**config.mk**
```make
export PLATFORM = ihp-sg13g2
export DESIGN_NAME = kuznechik_cbc_decrypt_ctrl_flat
export DESIGN_NICKNAME = d
export VERILOG_FILES = /design/src/rtl/kuznechik_pkg.sv /design/src/rtl/kuznechik_cbc_decrypt_ctrl_if.sv /design/src/rtl/kuznechik_out_buf.sv /design/src/rtl/kuznechik_cbc_decrypt_ctrl.sv /design/src/flat_wrapper.sv
export SDC_FILE = /design/constraint.sdc
export NUM_CORES = 1
export LEC_CHECK = 0
export BUFFER_PORTS_ARGS = -buffer_cell sg13g2_buf_2
export CAP_MARGIN = 5
export CORE_MARGIN = 22
export CORE_UTILIZATION = 44
export CTS_CLUSTER_DIAMETER = 120
export DETAILED_ROUTE_END_ITERATION = 7
export PLACE_DENSITY = 0.69
export SYNTH_ARGS = -nofsm -noshare
export SYNTH_HDL_FRONTEND = slang
export SYNTH_SLANG_ARGS = --single-unit
```
**constraint.sdc**
```tcl
create_clock -name clk -period 13.9 [get_ports clk]
set_input_delay 1.39 -clock clk [delete_from_list [all_inputs] [get_ports clk]]
set_output_delay 1.39 -clock clk [all_outputs]
set_load 0.01 [all_outputs]
```
**src/rtl/kuznechik_pkg.sv**
```systemverilog
// Shared types and constants for the Kuznechik decryption sequencer.
// Block width, FSM state encoding and chaining-mode selectors.
package kuznechik_pkg;

  localparam int BLOCK_W = 128;

  localparam logic MODE_ECB = 1'b0;
  localparam logic MODE_CBC = 1'b1;

  typedef logic [BLOCK_W-1:0] block_t;

  typedef enum logic [1:0] {
    ST_DRAIN,
    ST_IDLE,
    ST_RUN,
    ST_RELEASE
  } state_e;

endpackage

```
**src/rtl/kuznechik_cbc_decrypt_ctrl_if.sv**
```systemverilog
// Host-side block streams of the decryption sequencer.
// master = host/testbench side, slave = sequencer side.
interface kuznechik_cbc_decrypt_ctrl_if;
  import kuznechik_pkg::*;

  logic   in_valid;
  logic   in_ready;
  block_t in_data;
  logic   in_last;
  logic   out_valid;
  logic   out_ready;
  block_t out_data;
  logic   out_last;

  modport master (
    output in_valid, in_data, in_last, out_ready,
    input  in_ready, out_valid, out_data, out_last
  );

  modport slave (
    input  in_valid, in_data, in_last, out_ready,
    output in_ready, out_valid, out_data, out_last
  );

endinterface

```
**src/rtl/kuznechik_out_buf.sv**
```systemverilog
// One-entry output register slice for plaintext blocks.
// Loaded only while empty, so load and drain never collide.
module kuznechik_out_buf
  import kuznechik_pkg::*;
(
  input  logic   clk,
  input  logic   rst,
  input  logic   load_i,
  input  block_t data_i,
  input  logic   last_i,
  input  logic   ready_i,
  output logic   valid_o,
  output block_t data_o,
  output logic   last_o
);

  logic   valid_q;
  block_t data_q;
  logic   last_q;

  always_ff @(posedge clk or posedge rst) begin
    if (rst) begin
      valid_q <= 1'b0;
      data_q  <= '0;
      last_q  <= 1'b0;
    end else if (load_i) begin
      valid_q <= 1'b1;
      data_q  <= data_i;
      last_q  <= last_i;
    end else if (ready_i) begin
      valid_q <= 1'b0;
    end
  end

  assign valid_o = valid_q;
  assign data_o  = data_q;
  assign last_o  = last_q;

endmodule

```
**src/rtl/kuznechik_cbc_decrypt_ctrl.sv**
```systemverilog
// Feeds ciphertext blocks through one Kuznechik decryption core,
// applying ECB or CBC chaining and owning the core enable/finish handshake.
module kuznechik_cbc_decrypt_ctrl
  import kuznechik_pkg::*;
#(
  parameter int DRAIN_CYCLES = 256
) (
  input  logic   clk,
  input  logic   rst,
  input  logic   mode,
  input  logic   keys_valid,
  input  logic   iv_load,
  input  block_t iv_in,
  kuznechik_cbc_decrypt_ctrl_if.slave io,
  output logic   core_enable,
  output block_t core_word,
  input  block_t core_result,
  input  logic   core_finish,
  output logic   busy
);

  localparam int CW = $clog2(DRAIN_CYCLES + 1);

  state_e        state_q;
  logic [CW-1:0] cnt_q;
  block_t        iv_q;
  block_t        chain_q;
  block_t        cipher_q;
  logic          last_q;
  logic          mode_q;
  logic          en_q;

  logic   accept;
  logic   out_load;
  block_t plain;

  assign io.in_ready = (state_q == ST_IDLE) && keys_valid;
  assign accept      = io.in_valid && io.in_ready;
  assign out_load    = (state_q == ST_RUN) && core_finish && !io.out_valid;
  assign plain       = core_result ^ ((mode_q == MODE_CBC) ? chain_q : '0);

  // DRAIN lets a core abandoned by reset finish before we ever enable it.
  always_ff @(posedge clk or posedge rst) begin
    if (rst) begin
      state_q  <= ST_DRAIN;
      cnt_q    <= CW'(DRAIN_CYCLES - 1);
      iv_q     <= '0;
      chain_q  <= '0;
      cipher_q <= '0;
      last_q   <= 1'b0;
      mode_q   <= MODE_ECB;
      en_q     <= 1'b0;
    end else begin
      unique case (state_q)
        ST_DRAIN: begin
          if (cnt_q == '0) state_q <= ST_IDLE;
          else             cnt_q   <= cnt_q - CW'(1);
        end
        ST_IDLE: begin
          if (iv_load) begin
            iv_q    <= iv_in;
            chain_q <= iv_in;
          end
          if (accept) begin
            cipher_q <= io.in_data;
            last_q   <= io.in_last;
            mode_q   <= mode;
            en_q     <= 1'b1;
            state_q  <= ST_RUN;
          end
        end
        ST_RUN: begin
          if (out_load) begin
            en_q    <= 1'b0;
            state_q <= ST_RELEASE;
            if (mode_q == MODE_CBC)
              chain_q <= last_q ? iv_q : cipher_q;
          end
        end
        ST_RELEASE: begin
          if (!core_finish) state_q <= ST_IDLE;
        end
        default: state_q <= ST_DRAIN;
      endcase
    end
  end

  kuznechik_out_buf u_out_buf (
    .clk     (clk),
    .rst     (rst),
    .load_i  (out_load),
    .data_i  (plain),
    .last_i  (last_q),
    .ready_i (io.out_ready),
    .valid_o (io.out_valid),
    .data_o  (io.out_data),
    .last_o  (io.out_last)
  );

  assign core_enable = en_q;
  assign core_word   = cipher_q;
  assign busy        = (state_q != ST_IDLE) || io.out_valid;

endmodule

```
**src/flat_wrapper.sv**
```systemverilog
// flat-port wrapper written by rule: the top's interface ports become plain ports
module kuznechik_cbc_decrypt_ctrl_flat import kuznechik_pkg::*;
#(
  parameter int DRAIN_CYCLES = 256
)
  (clk, rst, mode, keys_valid, iv_load, iv_in, core_enable, core_word, core_result, core_finish, busy, io_in_valid, io_in_data, io_in_last, io_out_ready, io_in_ready, io_out_valid, io_out_data, io_out_last);
  kuznechik_cbc_decrypt_ctrl_if io_i ();
  input  logic clk;
  input  logic rst;
  input  logic mode;
  input  logic keys_valid;
  input  logic iv_load;
  input  block_t iv_in;
  output logic core_enable;
  output block_t core_word;
  input  block_t core_result;
  input  logic core_finish;
  output logic busy;
  input wire logic [$bits(io_i.in_valid)-1:0] io_in_valid;
  input wire logic [$bits(io_i.in_data)-1:0] io_in_data;
  input wire logic [$bits(io_i.in_last)-1:0] io_in_last;
  input wire logic [$bits(io_i.out_ready)-1:0] io_out_ready;
  output wire logic [$bits(io_i.in_ready)-1:0] io_in_ready;
  output wire logic [$bits(io_i.out_valid)-1:0] io_out_valid;
  output wire logic [$bits(io_i.out_data)-1:0] io_out_data;
  output wire logic [$bits(io_i.out_last)-1:0] io_out_last;
  assign io_i.in_valid = io_in_valid;
  assign io_i.in_data = io_in_data;
  assign io_i.in_last = io_in_last;
  assign io_i.out_ready = io_out_ready;
  assign io_in_ready = io_i.in_ready;
  assign io_out_valid = io_i.out_valid;
  assign io_out_data = io_i.out_data;
  assign io_out_last = io_i.out_last;
  kuznechik_cbc_decrypt_ctrl #(.DRAIN_CYCLES(DRAIN_CYCLES)) u_core (.clk(clk), .rst(rst), .mode(mode), .keys_valid(keys_valid), .iv_load(iv_load), .iv_in(iv_in), .io(io_i), .core_enable(core_enable), .core_word(core_word), .core_result(core_result), .core_finish(core_finish), .busy(busy));
endmodule
```
== Yosys cells after proc, flatten, opt, wreduce, memory -nomap -nowiden ==
Index checks and enable logic that the tools add are counted.
Operators by class
  equality and inequality tests: 10
  bitwise operators: 2
  reduce and logical (&&, ||, !) cells: 16
  muxes and demuxes: 16
  $add $sub $neg: 1
Operators by type and width (number)
  $mux W128: 5
  $pmux W128 S2: 1
  $xor A128 B128 Y128: 1
  $ne A2 B1 Y1 const B: 5
  $logic_not A9 Y1: 1
  $sub A9 B1 Y9 const B: 1
  $mux W2: 4
  $pmux W2 S4: 1
  $reduce_and A4 Y1: 2
  $reduce_and A2 Y1: 3
  $eq A2 B2 Y1 const B: 2
  $logic_and A1 B1 Y1: 4
  $mux W1: 4
  $ne A2 B2 Y1 const B: 2
  $reduce_bool A2 Y1: 2
  $reduce_and A3 Y1: 1
  $eq A2 B1 Y1 const B: 1
  $logic_not A2 Y1: 1
  $pmux W1 S2: 1
  $logic_not A1 Y1: 1
  $logic_or A1 B1 Y1: 1
  $not A1 Y1: 1
Storage, ports and cells
  word-level logic and storage cells: 56
  input bits: 393
  flip-flop bits (word level): 528

== Longest topological paths before layout ==
Gate-level depths: netlist of run 1.
  depth after elaboration: 5
  mapped depth: 9

== Hierarchy ==
From an unflattened synthesis of run 1, not the netlist that was laid out.
Unflattened totals
  cells, all modules: 2006
  area total of the unflattened synthesis: 45330.9 µm²
By module, submodules not included
  kuznechik_cbc_decrypt_ctrl: times used 1, area each 36032.1 µm², sequential area each 19497.5 µm², cells an instance 1729
  kuznechik_out_buf: times used 1, area each 9298.8 µm², sequential area each 6368.5 µm², cells an instance 277

== Least setup slack after synthesis of run 1 ==
OpenSTA, ideal clock, no wires.
  path kind: input port to output port
  start: input port keys_valid
  end: output port io_in_ready
  setup slack: 11026 ps
  arrival: 1484 ps
  data required time: 12510 ps
  buffers on the path: 0
  stages: 1
  cell sequence: and2_1
Between the ends
  cells in the longest elaborated chain, start to end: 1
RTL lines
  start, declared: line flat_wrapper.sv:11  | input logic keys_valid;
  $logic_and A1 B1 Y1: line kuznechik_cbc_decrypt_ctrl.sv:37  | assign io.in_ready = (state_q == ST_IDLE) && keys_valid;
  end, declared: line flat_wrapper.sv:23  | output wire logic [$bits(io_i.in_ready)-1:0] io_in_ready;
Every way passes these cells.

==> run metrics, run 1 <==
Core ar. 101500 um2; Critical Path AT 3.49 ns; TNS Setup 0 ns; fin crit share 0.2395; drt total wl 109.2 mm; Leak 3.299 uW; worst hold path class reg -> reg; Critical Path RT 14.06 ns; GRT Total Usage 0.1047; Syn Std Cell Area 45120 um2; final number of max-transition violations 0; max-cap viol count 0; CP delay by family, top buffers and inverters; RSZ-0062 raised after global routing no; Startpoint Class input pin; antenna violations before repair 0; Slowest-stage cell, CP buf_1; Max Fanout on Critical Path 8; DRT antenna net count 0; most common cell in the netlist dfrbpq_1; area grow syn2layout 22.35%; Ports 654; CP max stage delay 0.26 ns; Hold WS 0.2765 ns; Placer Congestion 0.6283; Post-Place Setup Slack 10.22 ns; Max VDD drop 1.098 mV; Unique masters post-synth 24; Die ar. 132700 um2; Post-CTS Hold Buffers 0; most frequent cells after synthesis dfrbpq_1 (528), mux2_1 (388), a21oi_1 (265); post-route minimum period 3.328 ns; CTS tree built; Detailed Route Iter0 Violations 813; outcome finished with violations; row cnt 84; Layout fillers 5302; Metal4 wire len 2.190 mm; ANT cells 0; GRT overflow 0; predominant post-synthesis flop cell dfrbpq_1; share of cells above drive strength 1 0.2485; postcts setup bufs 0; top cell type's share of synthesized area 0.5733; Gate Count Post-Synth 2146; DR top layer Metal4; flip-flop and latch area 25870 um2; Multi-input gate area 16800 um2; vias in the first global route 19575; design area 55200 um2; Worst-Margin Slew 0.3356 ns; CP dominant cell by count buf_1; Slew HR 0.8661; worst-case clock buffer depth 3; DIE WIDTH 364.2 um; top post-synthesis cells by area dfrbpq_1 (57%), mux2_1 (16%), a21oi_1 (5.3%); Vias/cell 6.062; insertion delay to the later sink of the worst-skew pair 0.35 ns; CP Buf/Inv Count 10; WL Metal2 56.40 mm; CTS clk-pin slew, worst paths 0.02 ns; routed len/inst 35.89 um; tap cells 0; post-route worst setup slack 10.57 ns; Avg Inst Size Synth 21.02 um2; Metal3 WL post-DR 50.60 mm; CTS root buf buf_16; placed cell areas 50750 um2; TritonCTS Sinks 528; HPWL Detailed 90.95 mm; Power Density 66.22 nW/um2; Yosys top cell by area dfrbpq_1; fmax 300.4 MHz; number of remaining DRC errors 0; Die Y-Extent 364.2 um; post-route core utilization 0.5438; max-fanout violation count 1; final hold violation count 0; first-pass GRT wire length 156.8 mm; pin count of the biggest net entering global routing 17; Nets 3421; # setup viols final 0; Mapped Nets 2539; drt first pass iters 4; proportion of synthesized chip area in sequential cells 0.5733; failing checks max-fanout violations; Syn. warnings 1; Fin Clk Skew 0.01315 ns; CP endpoint kind asynchronous set/reset pin; htree depth 4; post_cts resized 0; #FFs+latches synth 528; CTS Buf Count 84; DR vias 18442; Initial Util 0.4445; worst path cell trace buf_2, inv_1, buf_1, buf_1, buf_1, buf_1, buf_1, buf_1, buf_1, buf_1; critical setup path kind in -> async; IO Port Bufs 653
==> sequential cells by signal, summed over array words and instances (netlist names) <==
signal / flops
u_core.chain_q: 128
u_core.cnt_q: 9
u_core.core_enable: 1
u_core.core_word: 128
u_core.iv_q: 128
u_core.last_q: 1
u_core.mode_q: 1
u_core.state_q: 2
u_core.u_out_buf.data_o: 128
u_core.u_out_buf.last_o: 1
u_core.u_out_buf.valid_o: 1
==> power by group <==
group               switching (uW)  internal (uW)
sequential     0.00000000000000373           2060
clock                          479           1020
combinational                 51.3           42.6
==> cell type report <==
class / count / share of cell area
clock inverters: 1 / 0.0001315
clock buffers: 99 / 0.08056
flip-flops and latches: 528 / 0.4686
repair buffers: 947 / 0.1460
inverters: 5 / 0.0004930
multi-input cells: 1462 / 0.3043
==> stage by stage <==
stage	instances	power [uW]
3_5_place_dp	2942	2167
3_3_place_gp	2942	2165
2_1_floorplan	2146	2159
4_1_cts	3042	3664
6_report	3042	3655
5_1_grt	3042	3728
==> tightest hold or removal path: stages, from the launching register on <==
cell and delay, ns:
dfrbpq_1 0.18, inv_1 0.03, a21oi_1 0.03
==> final timing paths <==
path,start,to,slack (ns),cells past startpoint
worst max-delay path,rst,u_core.iv_q[44],10.57,10
worst min-delay path,u_core.cnt_q[8],u_core.cnt_q[8],0.28,2
worst max register to register,u_core.state_q[0],u_core.iv_q[65],11.50,10
worst min register to register,u_core.cnt_q[8],u_core.cnt_q[8],0.28,2
max in group clk,iv_load,u_core.iv_q[65],10.79,10
min in group asynchronous,rst,u_core.core_word[97],1.39,2
==> kinds of logic (layout without fill, tap and decap cells) <==
| kind of cell | count (synthesis) | after routing | synth area share |
|---|---|---|---|
| AO/OA/AOI/OAI | 397 | 397 | 0.08011 |
| XOR/XNOR | 128 | 128 | 0.04118 |
| buffers and inverters | 156 | 1052 | 0.05441 |
| flip-flops | 528 | 528 | 0.5733 |
| multiplexers | 388 | 388 | 0.1560 |
| AND/OR/NAND/NOR | 549 | 549 | 0.09495 |
==> layer usage <==
metal	vias to the layer above	track usage
Metal4	0	0.001857
Metal5	-	0
Metal2	8647	0.2501
Metal1	9487	-
Metal3	308	0.1743
==> cells in the final DEF (no fill, tap or decap), types with 2 or more instances in the layout <==
cell type / netlist / layout
a21o_1: 2 / 2
a21oi_1: 265 / 265
and2_1: 3 / 3
and4_1: 2 / 2
buf_1: 34 / 294
buf_16: 21 / 97
buf_2: 52 / 653
buf_8: 13 / 2
dfrbpq_1: 528 / 528
inv_1: 5 / 5
mux2_1: 388 / 388
nand2_1: 263 / 263
nand2b_1: 2 / 2
nand3_1: 2 / 2
nor2_1: 141 / 141
nor2b_1: 130 / 130
nor2b_2: 2 / 2
nor3_1: 2 / 2
o21ai_1: 129 / 129
xor2_1: 128 / 128
No activity file was read; power rests on OpenSTA's default activity.
==> inputs of run 2 (changes only) <==
- clock period: 13.9 -> 3.3 ns (I/O delays scaled with it)
==> run 2 against run 1 <==
Against the previous run:
- the flow still finishes with violations (max-fanout violations)
- global-route usage up 0.19 points
- final cell count rose by 0.13%
- clock skew fell by 0.00067 ns
- largest power group unchanged
- first-iteration DRC count increased by 16%
- non-clock buffer count grew 7
- die area did not move
- final area about the same
- setup slack got worse by 9.4 ns
- core utilization barely moved
- worst hold slack worse by 0.14 ns
- sequential power rose to 4.2 times the previous value
- clock-buffer cell count is 2 lower
==> run metrics, run 2 (same netlist as run 1, synthesis figures left out) <==
outcome finished with violations; failing checks max-fanout violations; worst hold path class in -> reg; CP endpoint kind flip-flop; sequential group share of total power 0.565; flip-flop and latch area 25870 um2; final hold violation count 0; Max Fanout on Critical Path 8; postcts setup bufs 0; area grow syn2layout 22.42%; insertion delay to the later sink of the worst-skew pair 0.34 ns; Crit. path cell count 11; WHS Endpoint u_core.u_out_buf.valid_o; Slew HR 0.7950; htree depth 4; grt Metal3 use 0.1750; TNS Setup 0 ns; sw frac 0.1452; Detailed Route Iter0 Violations 945; CP delay by family, top buffers and inverters; TritonCTS Sinks 528; HPWL Detailed 91.36 mm; commonest non-fill, non-tap cell in the layout buf_2; share of cells above drive strength 1 0.2505; Post-CTS Hold Buffers 0; RR Endpoint u_core.chain_q[92]; Leak 3.296 uW; CP Buf/Inv Count 7; Max VDD drop 5.144 mV; R2R depth 11; Placer Congestion 0.6180; Core ar. 101500 um2; tap cells 0; Initial Util 0.4445; Power Density 277.6 nW/um2; DR vias 18938; Critical Path AT 2.33 ns; Metal4 wire len 2.731 mm; Vias/cell 6.217; drt total wl 110.9 mm; grt Metal2 use 0.2565; Worst Hold Path Cells 2; most frequent cells in the layout buf_2 (660), dfrbpq_1 (528), mux2_1 (388); row cnt 84; ANT cells 0; reg-to-reg startpoint u_core.state_q[1]; RSZ-0062 raised after global routing no; reg2reg setup slack 1.19 ns; vias in the first global route 19947; Metal4 GRT Util 0.002913; final number of max-transition violations 0; Fin Clk Skew 0.01248 ns; CTS clk-pin slew, worst paths 0.02 ns; hold_sp io_out_ready; power share of the clock group 0.410; Slowest-stage cell, CP buf_1; DIE WIDTH 364.2 um; Finished Layout Cells 3046; Top Usage Layer GRT Metal2; CP dominant cell by count buf_1; Startpoint Class flip-flop; fin crit share 0.6390; drt first pass iters 4; Worst-Margin Slew 0.5139 ns; max-cap viol count 0; fmax 474.3 MHz; Die ar. 132700 um2; post-route core utilization 0.5441; CTS Buf Count 83; Metal3 WL post-DR 50.69 mm; GRT Total Usage 0.1066; post_cts resized 0; placed insts 2949; critical setup path kind reg -> reg; antenna violations before repair 2; routed len/inst 36.42 um; P_int 13100 uW; design area 55230 um2; number of remaining DRC errors 0; GRT overflow 0; WL Metal2 57.38 mm; IO Port Bufs 653; DRT antenna net count 0; max-fanout violation count 1; Die Y-Extent 364.2 um; Layout fillers 5328; Multi-input gate area 16800 um2; CTS root buf buf_16; Hold WS 0.1354 ns; pin count of the biggest net entering global routing 17; placed cell areas 50830 um2; Critical Path RT 3.52 ns; CP max stage delay 0.27 ns; Ports 654; first-pass GRT wire length 159.8 mm; post-route minimum period 2.109 ns; Switch Pwr 2226 uW; Comb power frac 0.025; # setup viols final 0; worst path cell trace buf_1, nor2b_2, buf_1, buf_1, buf_1, buf_1, buf_1, buf_1, nor2_1, a21oi_1, mux2_1; Nets 3427; worst-case clock buffer depth 3; CTS tree built
run 2: changes by cell type in the layout (fill, tap and decap cells not counted):
| cell | delta |
|---|---|
| buf_4 | +2 |
| inv_4 | +1 |
| buf_8 | -2 |
| inv_1 | -1 |
| buf_1 | -2 |
| inv_2 | -1 |
| buf_2 | +7 |
run 2: metrics by stage:
stage	power (uW)	setup WS (ns)
after floorplan	8908	0.4990
after global routing	15630	1.005
after detailed placement	9118	1.207
after CTS	15360	1.203
after global placement	9109	1.323
final	15330	1.191
run 2: layer usage:
layer,vias to the layer above,share of wire
Metal2,9084,0.52
Metal4,10,0.025
Metal3,344,0.46
Metal5,-,0.0012
Metal1,9500,-
run 2: worst max path at each step:
stage,from,endpoint,slack [ns]
after floorplan,rst,u_core.chain_q[0],0.50
after global placement,u_core.state_q[1],u_core.chain_q[92],1.32
after detailed placement,u_core.state_q[1],u_core.chain_q[92],1.21
after CTS,u_core.state_q[1],u_core.chain_q[92],1.20
after global routing,u_core.state_q[1],u_core.chain_q[95],1.01
final,u_core.state_q[1],u_core.chain_q[92],1.19
run 2: cell type report:
| cell class | instances | area share |
|---|---|---|
| flip-flops and latches | 528 | 0.4683 |
| inverters | 5 | 0.0005913 |
| clock buffers | 97 | 0.07966 |
| multi-input cells | 1462 | 0.3041 |
| repair buffers | 954 | 0.1473 |
run 2: power groups by stage:
| stage | clock (uW) | sequential, uW | combinational [uW] |
|---|---|---|---|
| finish | 6280 | 8660 | 391 |
| global route | 6550 | 8660 | 424 |
| CTS | 6310 | 8660 | 390 |
| detailed placement | 0 | 8730 | 388 |
| global placement | 0 | 8730 | 378 |
| floorplan | 0 | 8770 | 134 |
==> inputs of run 3 (changes only) <==
- clock period: 3.3 -> 2.18 ns (I/O delays scaled with it)
==> run 3 against run 2 <==
Against the previous run:
- the run still ends with max-fanout violations unresolved
- routed wire length rose by 4.1%
- clock-buffer cell count is 1 higher
- clock skew rose by 0.011 ns
- core utilization rose by 2.2 points
- die area stayed put
- critical endpoint is now u_core.chain_q[70]
- maximum frequency rose by 17%
- combinational power increased by 91%
- critical path depth down 4
- register-to-register slack worse by 0.82 ns
==> run metrics, run 3 (same netlist as run 1, synthesis figures left out) <==
reg-to-reg startpoint u_core.state_q[0]; DR vias 19595; fin crit share 0.8283; Power Density 408.2 nW/um2; reg2reg setup slack 0.37 ns; Ports 654; Comb power frac 0.032; failing checks max-fanout violations; drt first pass iters 4; CTS root buf buf_16; CTS clk-pin slew, worst paths 0.03 ns; commonest non-fill, non-tap cell in the layout buf_2; outcome finished with violations; worst-case clock buffer depth 3; GRT overflow 0; Vias/cell 6.135; row cnt 84; final number of max-transition violations 0; fmax 553.8 MHz; # setup viols final 0; placed insts 2978; P_int 20020 uW; most frequent cells in the layout buf_2 (668), dfrbpq_1 (528), mux2_1 (388); Core ar. 101500 um2; design area 57500 um2; post_cts resized 0; sw frac 0.1470; post-route minimum period 1.806 ns; worst hold path class in -> reg; Metal4 wire len 3.041 mm; Post-CTS Hold Buffers 5; DRT antenna net count 0; Worst-Margin Slew 0.3319 ns; Nets 3574; CTS tree built; power share of the clock group 0.410; Placer Congestion 0.6211; RSZ-0062 raised after global routing no; antenna violations before repair 1; WL Metal2 59.90 mm; Critical Path AT 2.02 ns; R2R depth 7; sequential group share of total power 0.559; placed cell areas 51140 um2; CTS Buf Count 84; Die ar. 132700 um2; pin count of the biggest net entering global routing 17; Max VDD drop 14.50 mV; final hold violation count 0; DIE WIDTH 364.2 um; post-route core utilization 0.5665; area grow syn2layout 27.46%; vias in the first global route 19938; Finished Layout Cells 3194; critical setup path kind reg -> reg; Detailed Route Iter0 Violations 973; Fin Clk Skew 0.02299 ns; routed len/inst 36.15 um; Initial Util 0.4445; drt total wl 115.5 mm; critical path launch point u_core.state_q[0]; max-cap viol count 0; Multi-input gate area 16800 um2; insertion delay to the later sink of the worst-skew pair 0.35 ns; postcts setup bufs 0; CP endpoint u_core.chain_q[70]; Critical Path RT 2.40 ns; htree depth 4; ANT cells 0; flip-flop and latch area 25870 um2; share of cells above drive strength 1 0.2442; Die Y-Extent 364.2 um; max-fanout violation count 1; IO Port Bufs 653; TNS Setup 0 ns; Metal3 WL post-DR 52.43 mm; tap cells 0; CP endpoint kind flip-flop; Switch Pwr 3450 uW; number of remaining DRC errors 0; Layout fillers 5087; Slew HR 0.8676; RR Endpoint u_core.chain_q[70]; Startpoint Class flip-flop; TritonCTS Sinks 528; Leak 3.222 uW; Max Fanout on Critical Path 8; GRT Total Usage 0.1072; first-pass GRT wire length 159.9 mm; HPWL Detailed 92.43 mm
-- run 3: through the flow --
| stage | setup WS (ns) | total power (uW) | hold slack, ns |
|---|---|---|---|
| 4_1_cts | 0.3161 | 23380 | 0.0009268 |
| 5_1_grt | 0.2489 | 23940 | -0.001900 |
| 6_report | 0.3743 | 23470 | 0.07150 |
| 3_3_place_gp | 0.3567 | 13800 | 0.2663 |
| 2_1_floorplan | 0.5950 | 13440 | 0.2533 |
| 3_5_place_dp | 0.3174 | 13820 | 0.2718 |
-- run 3: power by group through the flow --
stage	clock [uW]	combinational [uW]	sequential [uW]
floorplan	0	202	13200
global placement	0	586	13200
detailed placement	0	599	13200
CTS	9670	608	13100
global route	10000	803	13100
finish	9610	748	13100
-- run 3: worst min path at each step --
stage	start	end	slack [ns]	cells after the start
global placement	u_core.cnt_q[8]	u_core.cnt_q[8]	0.27	2
CTS	io_in_data[71]	u_core.core_word[71]	0.0009	2
global route	core_result[109]	u_core.u_out_buf.data_o[109]	-0.002	3
detailed placement	u_core.cnt_q[8]	u_core.cnt_q[8]	0.27	2
floorplan	u_core.cnt_q[8]	u_core.cnt_q[8]	0.25	2
finish	io_in_data[0]	u_core.core_word[0]	0.07	2
-- run 3: cell type report --
class,count,share of cell area
flip-flops and latches,528,0.4498
multi-input cells,1462,0.2921
repair buffers,1100,0.1800
clock buffers,98,0.07730
inverters,5,0.0006942
clock inverters,1,0.0001262
-- run 3: per-layer routing --
layer / global-route usage / vias to the layer above / part of all wire
Metal4: 0.002977 / 4 / 0.026
Metal3: 0.1780 / 437 / 0.45
Metal5: 0.0003085 / - / 0.00095
Metal2: 0.2551 / 9350 / 0.52
Metal1: - / 9804 / -
-- run 3: critical path, stage by stage (launching register included) --
cell,delay [ns]
dfrbpq_1,0.24
nor2b_2,0.13
nand2_1,0.18
and2_1,0.35
buf_4,0.22
buf_4,0.13
buf_1,0.22
mux2_1,0.22
